[src/rtl/pulse_meter.sv]
// Measures the high time, low time and period of an asynchronous waveform in clock
// cycles, and reports each completed period with a one-cycle valid strobe.
module pulse_meter #(
    parameter int WIDTH = 8
) (
    input  logic             clock,
    input  logic             reset,
    input  logic             signal_in,
    output logic [WIDTH-1:0] high_len,
    output logic [WIDTH-1:0] low_len,
    output logic [WIDTH:0]   period_len,
    output logic             valid,
    output logic             overflow,
    output logic [WIDTH-1:0] pulse_count
);

    typedef enum logic [1:0] {
        IDLE,
        ARMED,
        MEAS_HIGH,
        MEAS_LOW
    } state_t;

    localparam logic [WIDTH-1:0] CNT_MAX = '1;
    localparam logic [WIDTH-1:0] CNT_ONE = WIDTH'(1);

    state_t           state, state_next;
    logic             s1, s2, s3;
    logic [1:0]       fill;
    logic [WIDTH-1:0] hcnt, lcnt, hcnt_next, lcnt_next;
    logic             rise, fall, report, sat_hit;

    assign rise = s2 & ~s3;
    assign fall = ~s2 & s3;

    always_comb begin
        state_next = state;
        hcnt_next  = hcnt;
        lcnt_next  = lcnt;
        report     = 1'b0;
        sat_hit    = 1'b0;
        case (state)
            // s2 is only trusted once real samples have reached it; the zeroed
            // synchronizer must not pose as a low level at reset release.
            IDLE: begin
                if (fill[1] && !s2) begin
                    state_next = ARMED;
                end
            end
            ARMED: begin
                if (rise) begin
                    state_next = MEAS_HIGH;
                    hcnt_next  = CNT_ONE;
                end
            end
            MEAS_HIGH: begin
                if (s2) begin
                    if (hcnt == CNT_MAX) begin
                        sat_hit = 1'b1;
                    end else begin
                        hcnt_next = hcnt + 1'b1;
                    end
                end else if (fall) begin
                    state_next = MEAS_LOW;
                    lcnt_next  = CNT_ONE;
                end
            end
            MEAS_LOW: begin
                if (!s2) begin
                    if (lcnt == CNT_MAX) begin
                        sat_hit = 1'b1;
                    end else begin
                        lcnt_next = lcnt + 1'b1;
                    end
                end else if (rise) begin
                    state_next = MEAS_HIGH;
                    hcnt_next  = CNT_ONE;
                    report     = 1'b1;
                end
            end
            default: state_next = IDLE;
        endcase
    end

    always_ff @(posedge clock) begin
        if (!reset) begin
            s1          <= 1'b0;
            s2          <= 1'b0;
            s3          <= 1'b0;
            fill        <= '0;
            state       <= IDLE;
            hcnt        <= '0;
            lcnt        <= '0;
            high_len    <= '0;
            low_len     <= '0;
            period_len  <= '0;
            pulse_count <= '0;
            valid       <= 1'b0;
            overflow    <= 1'b0;
        end else begin
            s1    <= signal_in;
            s2    <= s1;
            s3    <= s2;
            fill  <= {fill[0], 1'b1};
            state <= state_next;
            hcnt  <= hcnt_next;
            lcnt  <= lcnt_next;
            valid <= report;
            if (sat_hit) begin
                overflow <= 1'b1;
            end
            if (report) begin
                high_len    <= hcnt;
                low_len     <= lcnt;
                period_len  <= {1'b0, hcnt} + {1'b0, lcnt};
                pulse_count <= pulse_count + 1'b1;
            end
        end
    end

endmodule

[config.mk]
export PLATFORM = ihp-sg13g2
export DESIGN_NAME = pulse_meter
export DESIGN_NICKNAME = d
export VERILOG_FILES = /design/src/rtl/pulse_meter.sv
export SDC_FILE = /design/constraint.sdc
export NUM_CORES = 1
export LEC_CHECK = 0
export ABC_AREA = 1
export BUFFER_PORTS_ARGS = -buffer_cell sg13g2_buf_2
export CORE_UTILIZATION = 60
export DETAILED_ROUTE_END_ITERATION = 10
export PLACE_DENSITY_LB_ADDON = 0.08
export SYNTH_ARGS = -nofsm -noshare
export SYNTH_HDL_FRONTEND = slang
export SYNTH_SLANG_ARGS = --single-unit
export TNS_END_PERCENT = 50
[constraint.sdc]
create_clock -name clock -period 3 [get_ports clock]
set_input_delay 0.45 -clock clock [delete_from_list [all_inputs] [get_ports clock]]
set_output_delay 0.45 -clock clock [all_outputs]
set_load 0.01 [all_outputs]
; Word level (Yosys, flattened, before mapping)
; Index checks and enable logic that the tools add are counted.
[op_classes]
n_lt_le_gt_ge = 0
muxes = 25
eq_ne = 13
multipliers = 0
n_shift = 0
n_reduce_logical = 8
n_addsub = 4
bitwise_logic = 4
div = 0
[ops]
columns = cell, count
row1 = $mux 8, 8
row2 = $add 8x1->8 const B, 3
row3 = $pmux 8 s3, 1
row4 = $eq 8x8->1 const B, 2
row5 = $ne 2x2->1 const B, 8
row6 = $pmux 8 s2, 1
row7 = $mux 2, 5
row8 = $add 8x8->9, 1
row9 = $mux 1, 8
row10 = $pmux 2 s4, 1
row11 = $reduce_and 4->1, 2
row12 = $reduce_and 5->1, 1
row13 = $eq 2x2->1 const B, 2
row14 = $reduce_bool 3->1, 1
row15 = $and 1x1->1, 2
row16 = $eq 2x1->1 const B, 1
row17 = $logic_not 2->1, 1
row18 = $not 1->1, 2
row19 = $pmux 1 s2, 1
row20 = $reduce_bool 2->1, 1
row21 = $logic_and 1x1->1, 1
row22 = $logic_not 1->1, 1
[word_totals]
latchBits = 0
n_memories = 0
ram_bits = 0
mem_bits_ro = 0
regBits = 58
in_bits = 3

; Depth between registers and ports, before layout
; Gate-level depths: netlist of the first run.
[logic_depth]
depth_word = 5
mapped_depth = 16

; Worst setup path before layout of the first run
; No wires, ideal clock.
[synth_path]
path_type = register to register
startpoint = register state[0]
endpoint = register pulse_count[7]
n_path_buf = 0
arrival_ps = 1153
setup_time_ps = 125
stages_incl_launch_ff = 17
slack_ps = 1722
required_ps = 2875
path_cell_list = dfrbpq_1 -> inv_1 -> nor3_2 -> inv_2 -> nor2_2 -> inv_2 -> nor2b_2 -> nand2_2 -> inv_2 -> nand2_2 -> inv_2 -> nand2_2 -> nor2b_2 -> nand2_1 -> nor2b_2 -> and2_1 -> nor3_2
[synth_between]
elab_chain_cells = 2
[synth_rtl]
columns = item, line_no
row1 = "start, declared", 27  ; state_t state, state_next;
row2 = "start signal, assigned", 105  ; state <= state_next;
row3 = $eq 2x2->1, 42  ; case (state)
row4 = $mux 1, 42
row5 = "end signal, assigned", 116  ; pulse_count <= pulse_count + 1'b1;
row6 = "end, declared", 14  ; output logic [WIDTH-1:0] pulse_count
; No other way between the ends.
; A chain may end at the register's enable or synchronous reset.

; Worst setup path after layout of the first run
[layout_path]
startpoint = register state[0]
endpoint = register period_len[3]
[layout_between]
elab_chain_cells = 2
[layout_rtl]
columns = item, line_no
row1 = $eq 2x2->1, 42
row2 = $mux 1, 42
row3 = "end signal, assigned", 115  ; period_len <= {1'b0, hcnt} + {1'b0, lcnt};
row4 = "end, declared", 11  ; output logic [WIDTH:0] period_len,
; No other way between the ends.

==> results.md, run 1 <==
- The flow ran to the end, but the final reports show violations.
- The final reports fail on max-fanout violations.
- For this design, the sink count on the clock tree is 58.
- Entering global routing, the biggest net connects 17 pins.
- The critical path required time is 3.20 ns.
- The number of top-level design ports is 38.
- For this run, the slowest stage of the critical path takes 0.20 ns.
- Along the worst path, the maximum fanout reaches 8.
- Dividing total power by cell area gives a power density of 274.5 mW/mm².
- The final critical-path share of the clock period is 52.52%.
- The transition time at the pin with the least slew margin is 0.2820 ns.
- In the final layout, flip-flops and latches occupy 0.002841 mm².
- In this run, post-CTS repair resized a total of 0 instances.
- In this run, CTS created clock tree buffers numbering 17.
- The via count of the first global-routing pass came to 2173.
- Once layout is done, the placed cells without fillers occupy 0.006220 mm².
- The net count reported at finish is 431.
- The overall routed net length is 7871 µm.
- In the layout the commonest cells are sg13g2_dfrbpq_1, sg13g2_tiehi, sg13g2_a21oi_1.
- The count of buffers inserted at the top-level ports is 37.
- Setup repair after global routing left no endpoint under its margin.
- In this run the vertical extent of the chip is 126.4 µm.
- The max-fanout violation count is 1.
- The maximum root-to-sink buffer count is 2.
- Routability-driven placement finished with a final weighted congestion of 0.4543.
- 0 antenna diodes ended up in the layout.
- The post-synthesis cell type count is 25.
- At the placement stage, the worst setup path has a slack of 1.460 ns.
- The floorplan die area is 0.01599 mm².
- The length of routed Metal3 wiring is 3160 µm.
- The mean routed wirelength per cell is 18.22 µm.
- The routed design could run at a clock period as short as 1.576 ns.
- After clock tree synthesis, the clock-pin slew on the worst setup and hold paths is 0.03 ns.
- The antenna violation net count after detailed routing is 0.
- In this run the tightest slew margin relative to its limit is 88.76%.
- The clock skew after layout is 0.002784 ns.
- Summing all multi-input logic gate instances after layout gives 0.001851 mm².
- The number of hold-slack violations in the final timing report is 0.
- The share of cells above drive strength 1 is 18.06%.
- For this run, design rule violations remaining after detail routing come to 0.
- Using the TritonRoute via totals, the vias-per-cell ratio works out to 5.074.
- STA classifies the critical path startpoint as a flip-flop.
- The first detailed-routing pass took 4 iterations.
- The completed layout was analyzed and its total power is 1.707 mW.
- The kind of cell adding the most delay to the critical path is buffers and inverters.
- The clock reaches the later pin of the worst-skew pair after 0.33 ns.
- The kind of end point of the critical path is a flip-flop.
- The worst path setup slack after routing is 1.424 ns.
- The leakage power of the design is 136.4 nW.
- The flip-flop and latch count after synthesis is 58.
- The highest attainable clock frequency is 634.7 MHz.
- The total grt overflow is 0.
- The critical path data arrival time is 1.77 ns.
- The cell type of the slowest stage on the worst timing path is sg13g2_dfrbpq_1.
- The start-to-end type of the worst setup path is reg -> reg.
- The synthesized design devotes to its leading area cell type 56.64% of total area.
- The critical path contains buffers and inverters numbering 6 combined.
- The total placed instance area is 0.005795 mm².
- Post-CTS timing repair inserted 0 buffers for setup.
- The routed length on Metal2 is 4524 µm.
- The master cell of the clock root buffer is sg13g2_buf_4.
- The leading area contributor after synthesis is sg13g2_dfrbpq_1.
- In the detailed route, the total length drawn on Metal4 is 186 µm.
- The wire length of the first global-routing pass is 12840 µm.
- After synthesis, the cell types taking the most area are sg13g2_dfrbpq_1, sg13g2_a21oi_1, sg13g2_o21ai_1, sg13g2_nand2_1, sg13g2_inv_1.
- Summed over all failing endpoints, the final setup total negative slack is 0 ns.
- Walking the worst path, the cells encountered are inv_1 > nor3_2 > inv_2 > nor2_2 > buf_1 > buf_1 > buf_1 > buf_1 > o21ai_1 > a21oi_1.
- The number of rows created at floorplan is 23.
- The cell area after synthesis is 0.005017 mm².
- Across the placement rows, the number of tap cells is 0.
- The library cell appearing most often on the critical path is sg13g2_buf_1.
- The synthesized area per cell is 16.13 µm².
- For this block, the initial DRC count from the detailed router was 154.
- Once detailed placement completed, the half-perimeter wirelength came to 6131 µm.
- The synthesis-to-finish area growth is 23.98%.
- The tightest min-delay check is of the reg -> reg type.
- The floorplan step defined a core boundary enclosing 0.007887 mm².
- Across the run, the number of max-cap violations was 0.
- Global routing used 7.327% of the available tracks.
- The chip width is 126.4 µm.
- The max-slew violation count is 0.
- TritonCTS built the clock tree.
- The clock tree synthesis step divided the H-tree into 4 levels.
- The initial core utilization is 63.61%.
- Counting the fill cells in the layout gives 348.
- The number of antenna violations at the first check in global routing is 0.
- The maximum vdd ir drop is 2.849 mV.
- The detailed-route via count is 2192.
- The number of setup violations in the final report is 0.
- The post-synthesis cell count is 311.
- For this run, the number of Yosys warnings is 1.
- The number of hold buffers added after cts is 0.
- The sequential-to-total area share from yosys stat is 56.64%.
stage by stage:
| step | std cells | util, % | hold WS, ns |
|---|---|---|---|
| CTS | 432 | 78.86 | 0.2506 |
| detailed placement | 409 | 73.48 | 0.2471 |
| finish | 432 | 78.86 | 0.2569 |
| global route | 432 | 78.86 | 0.2387 |
| global placement | 409 | 73.48 | 0.2466 |
| floorplan | 368 | - | 0.2412 |
cells by family after synthesis:
kind of cell / synth area share (%)
simple gates: 19.24
buf+inv: 6.329
xor+xnor: 2.604
flops: 56.64
compound gates: 15.05
other cells: 0.1447
worst register-to-register path: stages (launching register included):
cell,delay (ns)
sg13g2_dfrbpq_1,0.20
sg13g2_inv_1,0.06
sg13g2_nor3_2,0.14
sg13g2_inv_2,0.07
sg13g2_nor2_2,0.11
sg13g2_buf_1,0.19
sg13g2_buf_1,0.18
sg13g2_buf_1,0.18
sg13g2_buf_1,0.15
sg13g2_o21ai_1,0.07
sg13g2_a21oi_1,0.08
power by group:
part	internal [mW]	switching (mW)	total, mW
registers	1.05	0.00215	1.05
clock network	0.407	0.219	0.625
logic	0.00530	0.0224	0.0277
total	1.46	0.243	1.71
layer usage:
layer / GRT usage [%] / share of wire, %
Metal2: 19.27 / 57
Metal3: 10.86 / 40
Metal4: 0.2383 / 2.4
Metal5: 0 / 0
synthesized netlist by cell type, drive strengths merged:
cell type,number
nor3,18
nor2,27
xor2,5
buf,11
nand2,43
and3,4
and2,1
o21ai,36
tiehi,1
a221oi,3
nand2b,5
inv,40
nor4,1
nand3,6
nor2b,6
a21oi,41
dfrbpq,58
xnor2,4
a21o,1
layout make-up:
type,count,area share [%]
Tie cell,58,6.768
Sequential cell,58,45.68
Clock buffer,17,6.301
Clock inverter,6,0.5251
Timing Repair Buffer,52,7.147
Multi-Input combinational cell,201,29.75
Inverter,40,3.821
registers in the layout (all words and copies together) (netlist names):
signal	count
fill	2
hcnt	8
high_len	8
lcnt	8
low_len	8
overflow	1
period_len	9
pulse_count	8
s1	1
s2	1
s3	1
state	2
valid	1
path summary, 6_finish.rpt:
| kind | cells past startpoint | slack (ns) | to | from |
|---|---|---|---|---|
| max | 10 | 1.42 | period_len[3] | state[0] |
| min | 2 | 0.26 | fill[1] | fill[0] |
| max reg2reg | 10 | 1.42 | period_len[3] | state[0] |
| min reg2reg | 2 | 0.26 | fill[1] | fill[0] |
No activity file was read; power rests on OpenSTA's default activity.
==> run 2, diff against run 1 <==
--- a/config.mk
+++ b/config.mk
@@ -7,7 +7,7 @@
 export LEC_CHECK = 0
 export ABC_AREA = 1
 export BUFFER_PORTS_ARGS = -buffer_cell sg13g2_buf_2
-export CORE_UTILIZATION = 60
+export CORE_UTILIZATION = 52
 export DETAILED_ROUTE_END_ITERATION = 10
 export PLACE_DENSITY_LB_ADDON = 0.08
 export SYNTH_ARGS = -nofsm -noshare
==> constraint.sdc (replaced) <==
create_clock -name clock -period 1.3 [get_ports clock]
set_input_delay 0.195 -clock clock [delete_from_list [all_inputs] [get_ports clock]]
set_output_delay 0.195 -clock clock [all_outputs]
set_load 0.01 [all_outputs]
==> run 2 against run 1 <==
  * The flow still finishes with violations (max-fanout violations)
  * Routed wire length rose by 9.5%
  * Setup slack got worse by 1.4 ns
  * Die area rose by 11%
  * Cell area rose by 8.2%
  * Clock skew rose by 0.00091 ns
  * First-iteration DRC count fell by 5.8%
  * Non-clock buffer count rose by 52
  * Global-route usage fell by 0.54 points
  * Clock-buffer cell count did not move
  * Sequential cell count did not move
  * Combinational power rose to 2.7 times the previous value
==> results.md, run 2 (same netlist as run 1, synthesis figures left out) <==
- Setup repair after global routing could not meet its margin everywhere.
- The net count reported at finish is 483 (+12%).
- The number of antenna violations at the first check in global routing is 0 (unchanged).
- The number of hold-slack violations in the final timing report is 0 (unchanged).
- The routed length on Metal2 is 4869 µm (+7.6%).
- The overall global routing resource usage is 6.783% (-0.54 points).
- The max-capacitance violation count is 0 (unchanged).
- The number of instances on the worst hold path is 3 (+1).
- The peak per-stage delay on the critical path was 0.19 ns (about the same).
- The maximum vdd ir drop is 7.360 mV (+160%).
- The number of levels in the clock H-tree is 4 (unchanged).
- The first-pass detailed-route iteration total is 4 (unchanged).
- The master cell of the clock root buffer is sg13g2_buf_4.
- The antenna diode count is 0 (unchanged).
- The most common library cell in the layout ignoring fill and taps is sg13g2_buf_1.
- The run finished, with violations left.
- The floorplan die area came to 0.01775 mm² (+11%).
- In this run the critical register-to-register path is captured at pulse_count[7].
- The transition time at the pin with the least slew margin is 0.1907 ns (-0.09122 ns).
- The critical path data arrival time was 1.50 ns (-0.27 ns).
- The end point of the worst hold path is s3.
- The flip-flop count of the largest register after layout is 9 (unchanged).
- The leakage power of the design is 192.0 nW (+41%).
- The number of remaining DRC errors is 0 (unchanged).
- The kind of end point of the critical path is a flip-flop.
- The initial core utilization is 54.22% (-9.4 points).
- More flip-flops sit in one register than any other, and that register is period_len.
- The worst slack after detailed placement is -0.07051 ns (-1.530 ns).
- The max-fanout violation count is 1 (unchanged).
- The share of cells above drive strength 1 is 23.76% (+5.7 points).
- The length of routed Metal3 wiring is 3392 µm (+7.3%).
- The number of top-level design ports is 38 (unchanged).
- The checks that failed: max-fanout violations.
- The number of well taps is 0 (unchanged).
- The clock skew after layout is 0.003697 ns (+0.0009131 ns).
- The synthesis-to-finish area growth is 34.14%.
- The headroom to the max-slew limit came to 92.39% (+3.6 points).
- The worst hold path begins at reset.
- The worst path setup slack after routing is 0.009132 ns (-1.415 ns).
- The critical path goes through inv_2 > nor3_2 > inv_2 > nor2_2 > inv_2 > nor2b_2 > nand2_2 > inv_2 > nand2_2 > inv_2 > nand2_2 > nor2b_2 > nand2_2 > nor2b_2 > and2_1 > nor3_2.
- The largest fanout of any net on the critical path is 3 (-5).
- The power density over the cells is 587.4 mW/mm² (+110%).
- The detailed-route via count was 2421 (+10%).
- The antenna violation net count after detailed routing was 0 (unchanged).
- The number of setup violations in the final report was 0 (unchanged).
- The maximum root-to-sink buffer count is 2 (unchanged).
- The total placed instance area is 0.006009 mm² (+3.7%).
- The pin count of the biggest net entering global routing came to 17 (unchanged).
- The setup slack on the worst flop-to-flop path is 0.009 ns (-1.42 ns).
- The design area is 0.006730 mm² (+8.2%).
- The critical path required time is 1.51 ns (-1.69 ns).
- The mean routed wirelength per cell was 17.81 µm (-2.3%).
- The shortest period the worst path allows is 1.291 ns (-0.2848 ns).
- The detailed router's first-iteration violation count was 145 (-5.8%).
- The CTS buffer count is 17 (unchanged).
- The critical path is of the reg -> reg type.
- The floorplan core area was 0.009253 mm² (+17%).
- The overall routed net length is 8620 µm (+9.5%).
- The max-slew violation count is 0 (unchanged).
- The number of filler cells placed in the layout is 452 (+30%).
- The TritonCTS clock tree is done.
- The via count of the first global-routing pass is 2291 (+5.4%).
- The worst setup path is launched from a flip-flop.
- The worst reg2reg path depth was 16 (+6).
- The average via count per standard cell is 5.002 (-1.4%).
- The CTS clock-pin slew for the worst setup and hold paths is 0.03 ns (about the same).
- The detailed placer's ending HPWL was 6324 µm (+3.1%).
- For this design, the slowest cell found on the critical path is sg13g2_dfrbpq_2.
- The later-pin clock latency in the skew report was 0.33 ns (about the same).
- The classification of the worst-slack hold path is in -> reg.
- The chip width was 133.2 µm (+5.4%).
- The Metal4 layer wire length in the routed design was 358 µm (+92%).
- In the layout the commonest cells are sg13g2_buf_1, sg13g2_tiehi, sg13g2_dfrbpq_1.
- The count of buffers inserted at the top-level ports is 37 (unchanged).
- The final critical-path share of the clock period is 99.30% (+47 points).
- The TritonCTS sink count is 58 (unchanged).
- The final weighted congestion of routability-driven global placement was 0.4602 (+1.3%).
- The total grt overflow was 0 (unchanged).
- The number of rows created at floorplan was 25 (+8.7%).
- The reg-to-reg startpoint is s2.
- The overall die height came to 133.2 µm (+5.4%).
- The highest attainable clock frequency is 774.7 MHz (+22%).
- The library cell appearing most often on the critical path is sg13g2_inv_2.
- The final standard cell utilization of the core is 72.73% (-6.1 points).
- The wire length of the first global-routing pass is 13280 µm (+3.4%).
-- run 2: cell types whose count changed in the layout (fill, tap and decap cells not counted), sizes merged --
cell | previous run | this run
dlygate4sd3 | 0 | 1
buf | 69 | 120
-- run 2: per-layer routing --
| metal | vias to the layer above | track usage (%) | part of all wire [%] |
|---|---|---|---|
| Metal4 | 0 | 0 | 4.2 |
| Metal1 | 1354 | - | - |
| Metal2 | 1008 | 17.74 | 56 |
| Metal5 | - | 0 | 0 |
| Metal3 | 59 | 10.28 | 39 |
-- run 2: cell type report --
class                   instances  area, µm²  share of cell area [%]
repair buffers                104      858.2                   12.75
multi-input cells             201       1925                   28.61
inverters                      40      246.8                   3.667
clock buffers                  17      391.9                   5.824
clock inverters                 6      32.66                  0.4853
tie cells                      58      420.9                   6.255
flip-flops and latches         58       2854                   42.41
-- run 2: repair_timing --
item                                   4_1_cts  5_1_grt
pin swaps                                    1       14
gates resized for setup                      5       30
setup endpoints to repair                   10       34
hold buffers                                 1        0
setup buffers                                4       20
endpoints found under the hold margin        1        0
-- run 2: power breakdown --
part / internal (mW) / switching [mW]
clock: 0.939 / 0.504
sequential: 2.43 / 0.00424
combinational: 0.0199 / 0.0562
total: 3.39 / 0.565
-- run 2: metrics by stage --
step,setup TNS [ns],cells,power [mW],hold WS [ns]
floorplan,0,368,2.501,0.2272
global placement,-0.04017,436,2.521,0.2432
detailed placement,-0.2823,436,2.522,0.2497
CTS,-0.01018,464,3.975,0.05289
global route,-0.8923,484,4.091,0.04649
finish,0,484,3.953,0.05457
-- run 2: how the worst max path moves through the flow --
| stage | startpoint | cells after the start | to |
|---|---|---|---|
| after floorplan | state[0] | 16 | pulse_count[7] |
| after global routing | lcnt[1] | 13 | lcnt[4] |
| after global placement | lcnt[1] | 13 | lcnt[4] |
| after detailed placement | lcnt[1] | 13 | lcnt[4] |
| final | s2 | 16 | pulse_count[7] |
| after CTS | state[0] | 16 | pulse_count[7] |
-- run 2: critical path, delay by kind of cell (launching register included) --
family | cells | cell delay, ns
buffers and inverters | 5 | 0.22
DFF | 1 | 0.19
and+or+nand+nor | 11 | 0.75
==> run 3, diff against run 2 <==
--- a/config.mk
+++ b/config.mk
@@ -9,6 +9,7 @@
 export BUFFER_PORTS_ARGS = -buffer_cell sg13g2_buf_2
 export CORE_UTILIZATION = 52
 export DETAILED_ROUTE_END_ITERATION = 10
+export GPL_TIMING_DRIVEN = 0
 export PLACE_DENSITY_LB_ADDON = 0.08
 export SYNTH_ARGS = -nofsm -noshare
 export SYNTH_HDL_FRONTEND = slang
==> run 3 against run 2 <==
  * The flow finishes with violations (max-fanout violations, negative setup slack)
  * Maximum frequency is 3.6% lower
  * Global-route usage is 0.90 points higher
  * Via count grew 6.5%
  * Combinational power rose by 15%
  * Routed wire length rose by 16%
  * Clock-buffer cell count is the same
  * Clock skew decreased by 0.00061 ns
  * First-iteration DRC count up 46%
  * Sequential cell count is the same
  * Power grew 0.49%
==> results.md, run 3 (same netlist as run 1, synthesis figures left out) <==
- The run finished, with violations left.
- The checks that failed: max-fanout violations, negative setup slack.
- Setup repair after global routing could not meet its margin everywhere.
- The critical path required time was 1.49 ns (-0.02 ns).
- The number of setup violations in the final report is 8 (+8).
- The overall power came to 3.972 mW (+0.49%).
- The TritonCTS sink count is 58 (unchanged).
- The floorplan core area came to 0.009253 mm² (unchanged).
- The length of routed Metal3 wiring was 4070 µm (+20%).
- The clock skew after layout was 0.003088 ns (-0.0006094 ns).
- The overall routed net length is 10020 µm (+16%).
- The transition time at the pin with the least slew margin was 0.2074 ns (+0.01663 ns).
- The chip width is 133.2 µm (unchanged).
- The number of rows created at floorplan came to 25 (unchanged).
- The tree is rooted in a sg13g2_buf_4.
- The total grt overflow is 0 (unchanged).
- The number of antenna violations at the first check in global routing is 0 (unchanged).
- The worst setup path is captured at a flip-flop.
- The antenna violation net count after detailed routing is 0 (unchanged).
- The detailed-route via count is 2578 (+6.5%).
- The later-pin clock latency in the skew report is 0.33 ns (about the same).
- The maximum vdd ir drop is 5.842 mV (-21%).
- The worst path setup slack after routing is -0.03927 ns (-0.04840 ns).
- The critical path data arrival time came to 1.53 ns (+0.03 ns).
- The TritonCTS clock tree is done.
- The max-fanout violation count is 1 (unchanged).
- The number of well taps came to 0 (unchanged).
- The detailed placer's ending HPWL is 6943 µm (+9.8%).
- The min-delay analysis places its worst path in the category in -> reg.
- The mean routed wirelength per cell came to 20.04 µm (+13%).
- The CTS buffer count came to 17 (unchanged).
- The CTS clock-pin slew for the worst setup and hold paths was 0.03 ns (about the same).
- The detailed router's first-iteration violation count is 212 (+46%).
- The net count reported at finish was 499 (+3.3%).
- The max-slew violation count came to 0 (unchanged).
- The final weighted congestion of routability-driven global placement was 0.4653 (+1.1%).
- The headroom to the max-slew limit is 91.73% (-0.66 points).
- The max-capacitance violation count is 0 (unchanged).
- The number of remaining DRC errors is 0 (unchanged).
- The power density over the cells is 572.0 mW/mm² (-2.6%).
- The highest attainable clock frequency is 746.7 MHz (-3.6%).
- The average via count per standard cell is 5.156 (+3.1%).
- The final critical-path share of the clock period is 103.0% (+3.7 points).
- The first-pass detailed-route iteration total was 4 (unchanged).
- The critical path startpoint category is a flip-flop.
- The count of buffers inserted at the top-level ports is 37 (unchanged).
- The maximum root-to-sink buffer count is 2 (unchanged).
- The largest fanout of any net on the critical path is 7 (+4).
- The wire length of the first global-routing pass is 14840 µm (+12%).
- The antenna diode count is 0 (unchanged).
- Relative to the synthesized area, the layout overhead comes to 38.41%.
- Leaving out fill and tap cells, the most frequent cell in the layout is sg13g2_buf_1.
- The total negative setup slack is -0.1932 ns (-0.1932 ns).
- The final standard cell utilization of the core came to 75.04% (+2.3 points).
- The routed length on Metal2 is 5443 µm (+12%).
- The overall die height came to 133.2 µm (unchanged).
- The shortest period the worst path allows is 1.339 ns (+0.04840 ns).
- The number of top-level design ports is 38 (unchanged).
- The leakage power of the design is 185.6 nW (-3.4%).
- The overall global routing resource usage was 7.679% (+0.90 points).
- The most flop-heavy register is period_len.
- The floorplan die area came to 0.01775 mm² (unchanged).
- The number of levels in the clock H-tree came to 4 (unchanged).
- The via count of the first global-routing pass is 2417 (+5.5%).
- The number of hold-slack violations in the final timing report is 0 (unchanged).
- The share of cells above drive strength 1 is 25.80% (+2.0 points).
- The flip-flop count of the largest register after layout is 9 (unchanged).
- Leaving out fill and tap cells, the most frequent cells in the layout are sg13g2_buf_1, sg13g2_tiehi, sg13g2_dfrbpq_1.
- The Metal4 layer wire length in the routed design is 504 µm (+41%).
- The initial core utilization is 54.22% (unchanged).
- The pin count of the biggest net entering global routing is 17 (unchanged).
- Signal routing reaches up to Metal4.
- The worst setup path is of the reg -> reg kind.
[run 3: timing repair]
item / CTS / global route
setup endpoints to repair: 39 / 39
hold buffers: 1 / 0
gates resized for setup: 26 / 31
pin swaps: 6 / 20
setup buffers: 33 / 28
hold endpoints to repair: 1 / 0
[run 3: power by group]
| group | switching (mW) | internal [mW] |
|---|---|---|
| clock | 0.511 | 0.939 |
| combinational | 0.0628 | 0.0246 |
| sequential | 0.00497 | 2.43 |
[run 3: path summary, 6_finish.rpt]
| kind | cells after the start | from | slack, ns | to |
|---|---|---|---|---|
| worst max register to register | 13 | lcnt[1] | -0.04 | lcnt[6] |
| worst min register to register | 2 | fill[0] | 0.26 | fill[1] |
| worst min-delay path | 3 | signal_in | 0.01 | s1 |
| worst max-delay path | 13 | lcnt[1] | -0.04 | lcnt[6] |
[run 3: worst max-delay path: stages, from the launching register on]
cell and delay [ns]:
sg13g2_dfrbpq_2 0.22, sg13g2_nand2_2 0.06, sg13g2_inv_2 0.05, sg13g2_nand2_2 0.07, sg13g2_nor2_2 0.08, sg13g2_inv_2 0.05, sg13g2_nor2_2 0.07, sg13g2_nand2_2 0.07
sg13g2_nor2_2 0.07, sg13g2_nand3_1 0.11, sg13g2_nand2_2 0.12, sg13g2_inv_4 0.06, sg13g2_buf_1 0.07, sg13g2_a221oi_1 0.11
[run 3: stage by stage]
step           worst slack (ns)  cells  hold slack (ns)  cell area, µm²
2_1_floorplan           0.02227    368           0.2272            5431
3_3_place_gp            -0.1369    405           0.2449            5766
3_5_place_dp            -0.3322    417           0.2531            5853
4_1_cts               -0.001260    474         0.002606            6613
5_1_grt                 -0.1452    500         0.001871            6944
6_report               -0.03927    500          0.01201            6944
[run 3: cell type report]
type / instances / area (µm²)
sequential: 58 / 2856
fill: 425 / 2310
multi-input combinational: 201 / 1978
timing repair buffer: 109 / 919.9
tie: 58 / 420.9
clock buffer: 17 / 391.9
inverter: 40 / 261.3
buffer: 11 / 83.46
clock inverter: 6 / 32.66
[run 3: metal layers]
layer   global-route usage [%]  vias to the layer above
Metal5                       0                        -
Metal4                  0.5032                        0
Metal3                   11.31                       64
Metal2                   20.02                     1125
Metal1                       -                     1389
